[src/rtl/alu_pkg.sv]
// Shared definitions for the registered ALU: mode encodings and control FSM states.
package alu_pkg;

  localparam int MODE_W = 4;

  localparam logic [MODE_W-1:0] MODE_ADD = 4'd0;
  localparam logic [MODE_W-1:0] MODE_SUB = 4'd1;
  localparam logic [MODE_W-1:0] MODE_CMP = 4'd2;
  localparam logic [MODE_W-1:0] MODE_AND = 4'd3;
  localparam logic [MODE_W-1:0] MODE_OR  = 4'd4;
  localparam logic [MODE_W-1:0] MODE_XOR = 4'd5;
  localparam logic [MODE_W-1:0] MODE_ADC = 4'd6;
  localparam logic [MODE_W-1:0] MODE_SBB = 4'd7;
  localparam logic [MODE_W-1:0] MODE_SHL = 4'd8;
  localparam logic [MODE_W-1:0] MODE_SHR = 4'd9;
  localparam logic [MODE_W-1:0] MODE_MUL = 4'd10;

  typedef enum logic [1:0] {
    ST_IDLE,
    ST_BUSY,
    ST_DONE
  } state_e;

endpackage

[src/rtl/alu_mul_seq.sv]
// Shift-add multiplier: one partial product per clock, WIDTH iterations after start.
module alu_mul_seq #(
  parameter int WIDTH = 8
) (
  input  logic               clk,
  input  logic               rst,
  input  logic               start,
  input  logic [WIDTH-1:0]   a,
  input  logic [WIDTH-1:0]   b,
  output logic               done,
  output logic [2*WIDTH-1:0] product
);

  localparam int CNT_W = $clog2(WIDTH + 1);

  logic [2*WIDTH-1:0] acc_q;
  logic [2*WIDTH-1:0] mcand_q;
  logic [WIDTH-1:0]   mplier_q;
  logic [CNT_W-1:0]   cnt_q;
  logic               run_q;

  // done marks the edge that performs the final iteration; product is complete after it.
  assign done    = run_q && (cnt_q == CNT_W'(WIDTH - 1));
  assign product = acc_q;

  // NOTE: sequential state uses non-blocking assignments so every register samples
  // pre-edge values, independent of statement order.
  always_ff @(posedge clk) begin
    if (rst) begin
      acc_q    <= '0;
      mcand_q  <= '0;
      mplier_q <= '0;
      cnt_q    <= '0;
      run_q    <= 1'b0;
    end else if (start) begin
      acc_q    <= '0;
      mcand_q  <= {{WIDTH{1'b0}}, a};
      mplier_q <= b;
      cnt_q    <= '0;
      run_q    <= 1'b1;
    end else if (run_q) begin
      if (mplier_q[0]) acc_q <= acc_q + mcand_q;
      mcand_q  <= mcand_q << 1;
      mplier_q <= mplier_q >> 1;
      cnt_q    <= cnt_q + CNT_W'(1);
      if (done) run_q <= 1'b0;
    end
  end

endmodule

[src/rtl/alu_seq.sv]
// Registered ALU with held zero/carry flags, carry-chained ops and a multi-cycle multiply.
module alu_seq
  import alu_pkg::*;
#(
  parameter int WIDTH  = 8,
  parameter bit MUL_EN = 1'b1
) (
  input  logic              clk,
  input  logic              rst,
  input  logic              in_valid,
  output logic              in_ready,
  input  logic [WIDTH-1:0]  in1,
  input  logic [WIDTH-1:0]  in2,
  input  logic [MODE_W-1:0] mode,
  output logic              out_valid,
  output logic [WIDTH-1:0]  out,
  output logic              flag_zero,
  output logic              flag_carry,
  output logic              busy
);

  state_e             state_q, state_d;
  logic [WIDTH-1:0]   out_q, out_d;
  logic               zero_q, zero_d;
  logic               carry_q, carry_d;
  logic               valid_q, valid_d;
  logic               accept;
  logic               mul_start;
  logic               mul_done;
  logic [2*WIDTH-1:0] mul_product;
  logic               cin;
  logic [WIDTH:0]     sum;
  logic [WIDTH:0]     diff;

  assign busy       = (state_q != ST_IDLE);
  assign in_ready   = ~busy;
  assign accept     = in_valid & in_ready;
  assign out        = out_q;
  assign flag_zero  = zero_q;
  assign flag_carry = carry_q;
  assign out_valid  = valid_q;

  // Carry-in/borrow-in only for the chained modes; the MSB of each sum is the new carry.
  assign cin  = ((mode == MODE_ADC) || (mode == MODE_SBB)) ? carry_q : 1'b0;
  assign sum  = {1'b0, in1} + {1'b0, in2} + {{WIDTH{1'b0}}, cin};
  assign diff = {1'b0, in2} - {1'b0, in1} - {{WIDTH{1'b0}}, cin};

  generate
    if (MUL_EN) begin : g_mul
      alu_mul_seq #(.WIDTH(WIDTH)) u_mul (
        .clk     (clk),
        .rst     (rst),
        .start   (mul_start),
        .a       (in1),
        .b       (in2),
        .done    (mul_done),
        .product (mul_product)
      );
    end else begin : g_no_mul
      assign mul_done    = 1'b0;
      assign mul_product = '0;
    end
  endgenerate

  // NOTE: every signal written here gets a default first, so no path can infer a latch.
  always_comb begin
    state_d   = state_q;
    out_d     = out_q;
    zero_d    = zero_q;
    carry_d   = carry_q;
    valid_d   = 1'b0;
    mul_start = 1'b0;
    case (state_q)
      ST_IDLE: begin
        if (accept) begin
          valid_d = 1'b1;
          case (mode)
            MODE_ADD, MODE_ADC: {carry_d, out_d} = sum;
            MODE_SUB, MODE_SBB: {carry_d, out_d} = diff;
            MODE_CMP: begin
              out_d   = in2;
              carry_d = (in1 > in2);
              zero_d  = (in1 == in2);
            end
            MODE_AND: out_d = in1 & in2;
            MODE_OR:  out_d = in1 | in2;
            MODE_XOR: out_d = in1 ^ in2;
            MODE_SHL: begin
              out_d   = {in1[WIDTH-2:0], 1'b0};
              carry_d = in1[WIDTH-1];
            end
            MODE_SHR: begin
              out_d   = {1'b0, in1[WIDTH-1:1]};
              carry_d = in1[0];
            end
            MODE_MUL: begin
              if (MUL_EN) begin
                mul_start = 1'b1;
                valid_d   = 1'b0;
                state_d   = ST_BUSY;
              end
            end
            default: ;
          endcase
          if ((mode <= MODE_SHR) && (mode != MODE_CMP)) zero_d = (out_d == '0);
        end
      end
      ST_BUSY: begin
        if (mul_done) state_d = ST_DONE;
      end
      ST_DONE: begin
        out_d   = mul_product[WIDTH-1:0];
        carry_d = |mul_product[2*WIDTH-1:WIDTH];
        zero_d  = (mul_product == '0);
        valid_d = 1'b1;
        state_d = ST_IDLE;
      end
      default: state_d = ST_IDLE;
    endcase
  end

  always_ff @(posedge clk) begin
    if (rst) begin
      state_q <= ST_IDLE;
      out_q   <= '0;
      zero_q  <= 1'b0;
      carry_q <= 1'b0;
      valid_q <= 1'b0;
    end else begin
      state_q <= state_d;
      out_q   <= out_d;
      zero_q  <= zero_d;
      carry_q <= carry_d;
      valid_q <= valid_d;
    end
  end

endmodule

[config.mk]
export PLATFORM = asap7
export DESIGN_NAME = alu_seq
export DESIGN_NICKNAME = d
export VERILOG_FILES = /design/src/rtl/alu_pkg.sv /design/src/rtl/alu_mul_seq.sv /design/src/rtl/alu_seq.sv
export SDC_FILE = /design/constraint.sdc
export NUM_CORES = 1
export LEC_CHECK = 0
export BUFFER_PORTS_ARGS = -buffer_cell BUFx2_ASAP7_75t_R
export CORE_UTILIZATION = 62
export CORNER = BC
export DETAILED_ROUTE_END_ITERATION = 8
export PLACE_DENSITY = 0.81
export SYNTH_ARGS = -nofsm -noshare
export SYNTH_HDL_FRONTEND = slang
export SYNTH_SLANG_ARGS = --single-unit
[constraint.sdc]
# times in ps, capacitances in fF
create_clock -name clk -period 475 [get_ports clk]
set_input_delay 95 -clock clk [delete_from_list [all_inputs] [get_ports clk]]
set_output_delay 95 -clock clk [all_outputs]
set_load 0.5 [all_outputs]
==> results of run 1 <==
[cell type report]
| cell class | count | area share, % |
|---|---|---|
| Multi-Input combinational cell | 460 | 65.82 |
| Timing Repair Buffer | 37 | 3.504 |
| Clock buffer | 14 | 1.705 |
| Inverter | 72 | 4.047 |
| Sequential cell | 58 | 21.74 |
| Tap cell | 80 | 2.998 |
| Clock inverter | 2 | 0.1874 |
[worst reg2reg max path, delay by kind of cell (launching register included)]
kind | cells | stage delay (ps)
simple gates | 6 | 156
fa+ha+maj | 4 | 88
flops | 1 | 40
buf+inv | 3 | 36
compound gates | 1 | 11
[per-layer routing]
layer  part of all wire, %  GRT usage (%)  vias to the layer above
M4                      11          3.302                       52
M5                     2.9          2.867                        0
M2                      33          25.20                     3180
M6                       0              0                        0
M3                      52          25.28                      406
M7                       0              0                        -
M1                       -              -                     2211
[state kept, by name, indices dropped and copies added, names as in the netlist]
| register | flops |
|---|---|
| g_mul.u_mul.cnt_q | 4 |
| g_mul.u_mul.product | 16 |
| g_mul.u_mul.run_q | 1 |
| out_valid | 1 |
| flag_zero | 1 |
| state_q | 2 |
| g_mul.u_mul.mcand_q | 16 |
| g_mul.u_mul.mplier_q | 8 |
| flag_carry | 1 |
| out | 8 |
[through the flow]
step	util (%)	instance area [um2]	total power [mW]	std cells	setup WS, ps
after floorplan	-	74.84	0.3294	636	63.52
after detailed placement	64.80	76.34	0.3472	707	53.12
after global placement	64.80	76.34	0.3460	707	56.78
after CTS	66.05	77.81	0.4751	723	96.72
after global routing	66.05	77.81	0.4871	723	86.58
final	66.05	77.81	0.4749	723	93.60
[cells by family (layout without fill, tap and decap cells)]
| logic type | Yosys count | after routing | share of synthesized area [%] |
|---|---|---|---|
| flip-flops | 58 | 58 | 22.60 |
| AO/OA/AOI/OAI | 182 | 182 | 28.38 |
| buffers and inverters | 118 | 125 | 8.962 |
| adder cells (fa/ha/maj) | 33 | 33 | 6.858 |
| XOR/XNOR | 39 | 39 | 8.377 |
| AND/OR/NAND/NOR | 206 | 206 | 24.82 |
[power by group through the flow]
stage	Clock, mW	Sequential, mW	Combinational, mW
detailed placement	0	0.203	0.144
floorplan	0	0.202	0.128
global placement	0	0.203	0.143
CTS	0.134	0.197	0.144
finish	0.132	0.197	0.146
global route	0.140	0.197	0.150
[cell usage after synthesis (all sizes together) (13+ instances only)]
master | count | share of area, %
DFFHQN | 58 | 23
OA211 | 30 | 4.7
OR3 | 26 | 3.0
AND3 | 27 | 3.2
XOR2 | 15 | 3.2
NOR2 | 19 | 2.2
AND2 | 51 | 6.0
XNOR2 | 24 | 5.2
NAND2 | 37 | 4.3
MAJ | 22 | 3.9
OA21 | 32 | 4.4
AO21 | 46 | 5.4
AO221 | 18 | 3.5
BUF | 46 | 4.8
OAI21 | 15 | 2.3
AND4 | 13 | 1.8
OR2 | 20 | 2.3
INV | 72 | 4.2
[path summary, 6_finish.rpt]
path                                               end                    start  cells after the start  slack (ps)
worst max register to register  flag_zero$_SDFFE_PP0P_  flag_carry$_SDFFE_PP0P_                     14         129
worst min-delay path               out[3]$_SDFFE_PP0P_      out[3]$_SDFFE_PP0P_                      1          41
worst max-delay path            flag_zero$_SDFFE_PP0P_                  mode[3]                     15          94
worst min register to register     out[3]$_SDFFE_PP0P_      out[3]$_SDFFE_PP0P_                      1          41
[cells in the final DEF, fill, tap and decap left out, types with 18 or more instances in the layout]
cell / netlist / final
XNOR2x2: 23 / 23
NOR2x1: 19 / 19
INVx1: 72 / 72
DFFHQNx1: 58 / 58
OR3x1: 26 / 26
MAJx2: 22 / 22
NAND2x1: 37 / 37
AO221x1: 18 / 18
AND3x1: 27 / 27
OA211x2: 30 / 30
BUFx2: 40 / 39
OA21x2: 32 / 32
AND2x2: 50 / 50
OR2x2: 20 / 20
AO21x1: 46 / 46
==> results.cfg, run 1 <==
[worst_setup_path]
cp_num_buf_inv = 4
critical_path.slowest_cell = AND4x1
cp-start-kind = primary input
cp-end-kind = flip-flop
arrival_ps = 413
cp_max_fo = 14
path_cells = BUFx2 > INVx1 > AND4x1 > FAx1 > INVx1 > MAJx2 > MAJx2 > INVx1 > FAx1 > AND2x2 > OR4x1 > OR4x1 > OR4x1 > OR3x1 > AOI221x1
max_stage_delay_ps = 33
criticalPathCategory = in2reg
crit_family = simple AND/OR/NAND/NOR gates
cp.required_ps = 507

[run_status]
status = completed

[clocking]
cts-resized-gates = 0
cts_buffers = 9
h-tree-depth = 3
clkTransAtPathRegs_ps = 15
ctsHoldBuffers = 0
cts_root_buffer = BUFx4
cts_num_sinks = 58
postCtsSetupBuffers = 0
tritoncts = done
clockBufferDepth = 2
clkLatencyLatePin_ps = 46

[timing]
fin_crit_ps = 381.4
relSlewSlack_pct = 50.30
rsz0062_at_grt = no
worst_pin_slew_ps = 159.0
clock_skew_ps = 2.724
setup_tns_ps = 0
clock.fmax_mhz = 2622
finalCritPeriodShare_pct = 80.30
setup_violations = 0
final-hold-violation-count = 0
maxSlewViolCount = 0
worst_hold_slack_ps = 40.83

[place]
hpwl_um = 1194
gp_congestion = 0.5953
io_buffers = 35

[power_and_ir_drop]
power_density_nw_per_um2 = 6104
p_clk_share_pct = 27.9
peakVddDrop_mv = 3.736
comb_power_share_pct = 30.7
switching_share_pct = 30.39
switchingPower_mw = 0.1443
p_int_mw = 0.3305
p_seq_share_pct = 41.5
power.leakage_nw = 53.07

[floorplanning]
num_io_pins = 36
die_x_um = 12.99
initial_core_util_pct = 63.53
core_area_um2 = 117.8
fp.dieH_um = 12.99
dieArea_um2 = 168.6
num_rows = 40

[layout]
nets = 672
drive_gt1_share_pct = 40.59
multi_input_area_um2 = 51.22
num_antenna_cells = 0
syn2layout_area_growth_pct = 3.975
fill_cells = 612
regArea_um2 = 16.91

[detailed_routing]
drtAntennaViolNets = 0
post_drt_wl_per_cell_um = 2.192
vias = 5849
drt_first_pass_iters = 4
vias_per_cell = 8.090
route.detailed.drc = 0
drt-m2-wl_um = 530
drtIter0Drc = 149
route.m3.wl_um = 832
wl_m4_um = 175
drt-total-wl_um = 1585

[worst_hold_path]
hp-class = reg2reg

[global_routing]
grt.total_usage_pct = 11.70
grt_pass1_wl_um = 2538
grt_max_degree = 32
overflow = 0
grt_pass1_vias = 5313

[logic_synthesis]
netlist_area_um2 = 74.84
postSynth.asyncResetShare_pct = 0
ys_warn_count = 1
synthCells = 636
yosysSeqAreaShare_pct = 22.60
synth_seq_cells = 58
ys_types = 38
post_synth.cell_area_avg_um2 = 0.1177
synthesis.nets = 670
synth-main-ff-cell = DFFHQNx1

[run]
cap_viol_max_count = 0
No activity file was read; power rests on OpenSTA's default activity.
==> run 2: changes to the inputs <==
--- a/config.mk
+++ b/config.mk
@@ -6,10 +6,10 @@
 export NUM_CORES = 1
 export LEC_CHECK = 0
 export BUFFER_PORTS_ARGS = -buffer_cell BUFx2_ASAP7_75t_R
-export CORE_UTILIZATION = 62
+export CORE_UTILIZATION = 56
 export CORNER = BC
 export DETAILED_ROUTE_END_ITERATION = 8
-export PLACE_DENSITY = 0.81
+export PLACE_DENSITY = 0.77
 export SYNTH_ARGS = -nofsm -noshare
 export SYNTH_HDL_FRONTEND = slang
 export SYNTH_SLANG_ARGS = --single-unit
==> constraint.sdc (replaced) <==
# times in ps, capacitances in fF
create_clock -name clk -period 340 [get_ports clk]
set_input_delay 68 -clock clk [delete_from_list [all_inputs] [get_ports clk]]
set_output_delay 68 -clock clk [all_outputs]
set_load 0.5 [all_outputs]
==> run 2 against run 1 <==
  * Non-clock buffer count rose by 32
  * Utilization fell by 3.7 points
  * First-iteration DRC count rose by 26%
  * Combinational power rose by 47%
  * Global-route usage fell by 0.67 points
  * Clock power rose by 78%
  * Sequential power rose by 40%
  * Largest power group unchanged
  * Hold slack improved by 0.65 ps
  * Total power rose by 53%
  * Critical endpoint unchanged
==> results.cfg, run 2 (same netlist as run 1, synthesis figures left out) <==
[power_and_ir_drop]
switching_share_pct = 27.87
peakVddDrop_mv = 4.483
switchingPower_mw = 0.2019
power_density_nw_per_um2 = 8911
p_seq_share_pct = 38.0
p_clk_share_pct = 32.4
p_int_mw = 0.5226
power.leakage_nw = 56.65
comb_power_share_pct = 29.6

[worst_setup_path]
cp-start-kind = flip-flop
cp_max_fo = 3
cp-end-kind = flip-flop
max_stage_delay_ps = 41
arrival_ps = 366
worst-r2r-cell-count = 14
cp.required_ps = 372
path_cells = INVx1 > AND4x2 > BUFx3 > FAx1 > INVx1 > FAx1 > MAJx2 > OAI22x1 > OA21x2 > XNOR2x2 > AO221x1 > OR4x1 > OR3x1 > AOI221x1
cp-endpoint = flag_zero$_SDFFE_PP0P_
rr_startpoint = flag_carry$_SDFFE_PP0P_
criticalPathCategory = reg2reg
critical_path.slowest_cell = DFFHQNx1
timing.rr.end = flag_zero$_SDFFE_PP0P_
cp-startpoint = flag_carry$_SDFFE_PP0P_
reg2reg_slack_ps = 7

[clocking]
postCtsSetupBuffers = 0
cts_root_buffer = BUFx4
h-tree-depth = 3
clkTransAtPathRegs_ps = 14
clkLatencyLatePin_ps = 46
ctsHoldBuffers = 0
clockBufferDepth = 2
tritoncts = done
cts_num_sinks = 58
cts_buffers = 9
cts-resized-gates = 0

[timing]
clock.fmax_mhz = 3000
final-hold-violation-count = 0
finalCritPeriodShare_pct = 98.03
fin_ws_ps = 6.697
worst_pin_slew_ps = 108.7
fin_crit_ps = 333.3
rsz0062_at_grt = yes
worst_hold_slack_ps = 41.48
clock_skew_ps = 2.843
setup_violations = 0
maxSlewViolCount = 0
relSlewSlack_pct = 66.04

[detailed_routing]
route.detailed.drc = 0
vias = 6065
drt-total-wl_um = 1645
drtIter0Drc = 187
drt_first_pass_iters = 4
vias_per_cell = 7.991
post_drt_wl_per_cell_um = 2.167
drtAntennaViolNets = 0

[place]
hpwl_um = 1256
place_area_um2 = 79.27
gp_congestion = 0.5749
placed_cells = 742
pre_cts_slack_ps = -23.48
io_buffers = 35

[layout]
final_cell_mix = 70 x INVx1, 58 x DFFHQNx1, 50 x AND2x2
stdcell_area_um2 = 81.31
fin_cells = 759
syn2layout_area_growth_pct = 8.650
num_antenna_cells = 0
nets = 704
final_common_cell = INVx1
drive_gt1_share_pct = 43.85

[floorplanning]
initial_core_util_pct = 57.38
num_rows = 42
dieArea_um2 = 183.9
core_area_um2 = 130.4
num_io_pins = 36
die_x_um = 13.56
fp.dieH_um = 13.56

[global_routing]
grt.total_usage_pct = 11.02
grt_max_degree = 29
overflow = 0
grt_pass1_wl_um = 2582
grt_pass1_vias = 5389

[run_status]
status = completed

[worst_hold_path]
hp-class = reg2reg

[run]
cap_viol_max_count = 0
run 2: critical path: cells and delay by family, from the launching register on:
| family | cells | cell delay [ps] |
|---|---|---|
| flops | 1 | 41 |
| fa+ha+maj | 3 | 70 |
| simple gates | 3 | 77 |
| compound gates | 4 | 64 |
| buf+inv | 3 | 42 |
| xor+xnor | 1 | 24 |
run 2: how the worst min path moves through the flow:
stage / startpoint / to / slack [ps] / depth (start not counted)
after floorplan: out[3]$_SDFFE_PP0P_ / out[3]$_SDFFE_PP0P_ / 39 / 1
final: out[3]$_SDFFE_PP0P_ / out[3]$_SDFFE_PP0P_ / 41 / 1
after global placement: out[3]$_SDFFE_PP0P_ / out[3]$_SDFFE_PP0P_ / 41 / 1
after global routing: out[3]$_SDFFE_PP0P_ / out[3]$_SDFFE_PP0P_ / 42 / 1
after detailed placement: out[3]$_SDFFE_PP0P_ / out[3]$_SDFFE_PP0P_ / 41 / 1
after CTS: out[3]$_SDFFE_PP0P_ / out[3]$_SDFFE_PP0P_ / 41 / 1
run 2: stage by stage:
stage / utilization [%] / TNS [ps] / total power [mW]
global placement: 60.78 / -32.74 / 0.4938
CTS: 62.27 / 0 / 0.7232
global route: 62.34 / -1.327 / 0.7422
detailed placement: 60.78 / -55.16 / 0.4959
floorplan: - / -27.12 / 0.4622
finish: 62.34 / 0 / 0.7246
run 2: layer usage:
metal  track usage [%]  vias up  wire length, um
M4               2.593       40              194
M1                   -     2278                -
M6                   0        0                0
M2               26.32     3307              601
M3               22.20      440              814
M5               2.366        0               35
M7                   0        -                0
run 2: cell type report:
cell class,count,area (um2)
multi-input cells,460,51.23
fillers,667,49.12
flip-flops and latches,58,16.91
repair buffers,69,5.584
inverters,72,3.178
well taps,84,2.449
clock buffers,16,1.954
run 2: power by group through the flow:
stage	Clock [mW]	Sequential, mW	Combinational [mW]
after floorplan	0	0.282	0.180
after global placement	0	0.284	0.210
after detailed placement	0	0.284	0.212
after CTS	0.235	0.275	0.213
after global routing	0.245	0.275	0.222
final	0.235	0.275	0.215
==> run 3: changes to the inputs <==
--- a/config.mk
+++ b/config.mk
@@ -5,6 +5,7 @@
 export SDC_FILE = /design/constraint.sdc
 export NUM_CORES = 1
 export LEC_CHECK = 0
+export ABC_AREA = 1
 export BUFFER_PORTS_ARGS = -buffer_cell BUFx2_ASAP7_75t_R
 export CORE_UTILIZATION = 56
 export CORNER = BC
==> run 3 against run 2 <==
  * Total power decreased by 8.6%
  * Die area grew 1.4%
  * Sequential power shrank 2%
  * Area after synthesis increased by 1.6%
  * Hold slack lost 1.7 ps
  * Global-route usage is essentially flat
  * Utilization fell by 0.73 points
  * Non-clock buffer count shrank 23
  * Maximum frequency rose by 14%
  * Clock-buffer cell count fell by 2
  * Synthesized cell count is 8.5% higher
==> results.cfg, run 3 <==
[run_status]
status = completed

[place]
hpwl_um = 1298
placed_cells = 787
io_buffers = 35
gp_congestion = 0.6012

[layout]
fill_cells = 701
final_cell_mix = 115 x INVx1, 77 x NOR2x1, 60 x NAND2x1
syn2layout_area_growth_pct = 6.632
num_antenna_cells = 0
nets = 748
final_util_pct = 61.61
final_common_cell = INVx1
drive_gt1_share_pct = 28.41
fin_cells = 802

[logic_synthesis]
synthTopCellsByArea = DFFHQNx1 22%, NOR2x1 8.9%, NAND2x1 6.9%, INVx1 6.6%, AO21x1 6.1%
post_synth.cell_area_avg_um2 = 0.1102
ys_top_cells_by_count = 115 x INVx1, 77 x NOR2x1, 60 x NAND2x1
synth_top_area_share_pct = 22.24
synth_area_leader_cell = DFFHQNx1
synth_seq_cells = 58
netlist_area_um2 = 76.06
ys_warn_count = 1
yosysMostFrequentCell = INVx1
synth-main-ff-cell = DFFHQNx1
postSynth.asyncResetShare_pct = 0
synthCells = 690
synthesis.nets = 724
yosysSeqAreaShare_pct = 22.24
ys_types = 41

[global_routing]
grt.total_usage_pct = 11.04
grtUsagem3_pct = 21.36
top_usage_layer = M2
grt_max_degree = 23
grt_pass1_wl_um = 2580
grt_pass1_vias = 5352
m4_usage_pct = 2.755
use_m2_pct = 26.93
overflow = 0

[worst_setup_path]
cp-start-kind = primary input
cp-end-kind = flip-flop
cp.required_ps = 377
criticalPathCategory = in2reg
path_cells = BUFx2 > INVx1 > NOR2x1 > AND3x1 > FAx1 > INVx1 > FAx1 > NOR2x1 > XOR2x2 > AND3x1 > OR4x1 > NOR2x1 > OAI21x1 > NOR3x1 > NAND3x1 > AOI21x1
arrival_ps = 329
cp_num_buf_inv = 3
cp_max_fo = 3
crit_family = simple AND/OR/NAND/NOR gates
critical_path.slowest_cell = OR4x1
max_stage_delay_ps = 31
crit_path_frequent_cell = NOR2x1

[floorplanning]
fp.dieH_um = 13.65
num_rows = 42
core_area_um2 = 131.7
num_io_pins = 36
die_x_um = 13.65
initial_core_util_pct = 57.77
dieArea_um2 = 186.4

[detailed_routing]
drtAntennaViolNets = 0
wl_m4_um = 188
route.detailed.drc = 0
drt_first_pass_iters = 6
post_drt_wl_per_cell_um = 2.022
drtIter0Drc = 71
vias_per_cell = 7.379
route.m3.wl_um = 765
vias = 5918
drt-total-wl_um = 1622
drt-m2-wl_um = 632

[clocking]
postCtsSetupBuffers = 0
clkTransAtPathRegs_ps = 15
cts_buffers = 9
cts-resized-gates = 0
ctsHoldBuffers = 0
cts_num_sinks = 58
h-tree-depth = 3
cts_root_buffer = BUFx4
clkLatencyLatePin_ps = 46
clockBufferDepth = 2
tritoncts = done

[power_and_ir_drop]
switchingPower_mw = 0.2019
p_seq_share_pct = 40.7
comb_power_share_pct = 27.2
power.leakage_nw = 53.27
peakVddDrop_mv = 2.761
switching_share_pct = 30.47
power_density_nw_per_um2 = 8167
p_int_mw = 0.4605
p_clk_share_pct = 32.1
p_total_mw = 0.6624

[timing]
clock.fmax_mhz = 3417
relSlewSlack_pct = 67.43
clock_skew_ps = 2.581
rsz0062_at_grt = no
worst_pin_slew_ps = 104.2
finalCritPeriodShare_pct = 86.08
setup_tns_ps = 0
maxSlewViolCount = 0
setup_violations = 0
fin_crit_ps = 292.7
final-hold-violation-count = 0

[run]
cap_viol_max_count = 0

[worst_hold_path]
hp-class = in2reg
## run 3: changes by cell type in the layout (fill, tap and decap cells not counted), moves of 17 or more
cell,change
AOI21x1,+22
NAND2x1,+23
OR3x1,-24
XNOR2x2,-17
BUFx3,-22
NOR2x1,+58
INVx1,+45
## run 3: layer usage
metal	share of wire [%]	up-vias
M1	-	2290
M7	0	-
M5	2.2	0
M6	0	0
M2	39	3138
M3	47	445
M4	12	45
## run 3: worst paths after layout
path	endpoint	cells after the start	start	slack, ps
worst max-delay path	flag_zero$_SDFFE_PP0P_	16	mode[2]	47
worst min-delay path	g_mul.u_mul.mplier_q[4]$_SDFFE_PP0P_	2	rst	40
worst max register to register	flag_zero$_SDFFE_PP0P_	14	flag_carry$_SDFFE_PP0P_	55
worst min register to register	flag_zero$_SDFFE_PP0P_	2	flag_zero$_SDFFE_PP0P_	48
## run 3: logic make-up (layout without fill, tap and decap cells)
family / Yosys count / in the layout / share of synthesized area [%]
buf+inv: 152 / 180 / 10.39
simple gates: 243 / 243 / 29.33
flops: 58 / 58 / 22.24
fa+ha+maj: 17 / 17 / 3.987
compound gates: 192 / 192 / 28.12
xor+xnor: 28 / 28 / 5.942
## run 3: through the flow
step	setup WS [ps]	instance area (um2)	hold WS (ps)
after floorplan	23.27	76.06	44.11
after global placement	4.708	79.39	47.50
final	47.33	81.11	39.80
after detailed placement	0.1487	79.39	46.67
after global routing	44.55	81.11	39.07
after CTS	51.80	81.11	39.79
## run 3: cell type report
class                   count  area (um2)  area share (%)
inverters                 119       5.263           6.489
well taps                  84       2.449           3.020
repair buffers             46       3.514           4.332
clock buffers              14       1.648           2.031
multi-input cells         480       51.25           63.19
flip-flops and latches     58       16.91           20.85
clock inverters             1     0.07290         0.08988
## run 3: power groups by stage
stage	combinational, mW	clock [mW]	sequential, mW
after global routing	0.187	0.222	0.269
after global placement	0.177	0	0.278
after detailed placement	0.179	0	0.278
after floorplan	0.150	0	0.276
final	0.180	0.213	0.269
after CTS	0.179	0.214	0.269
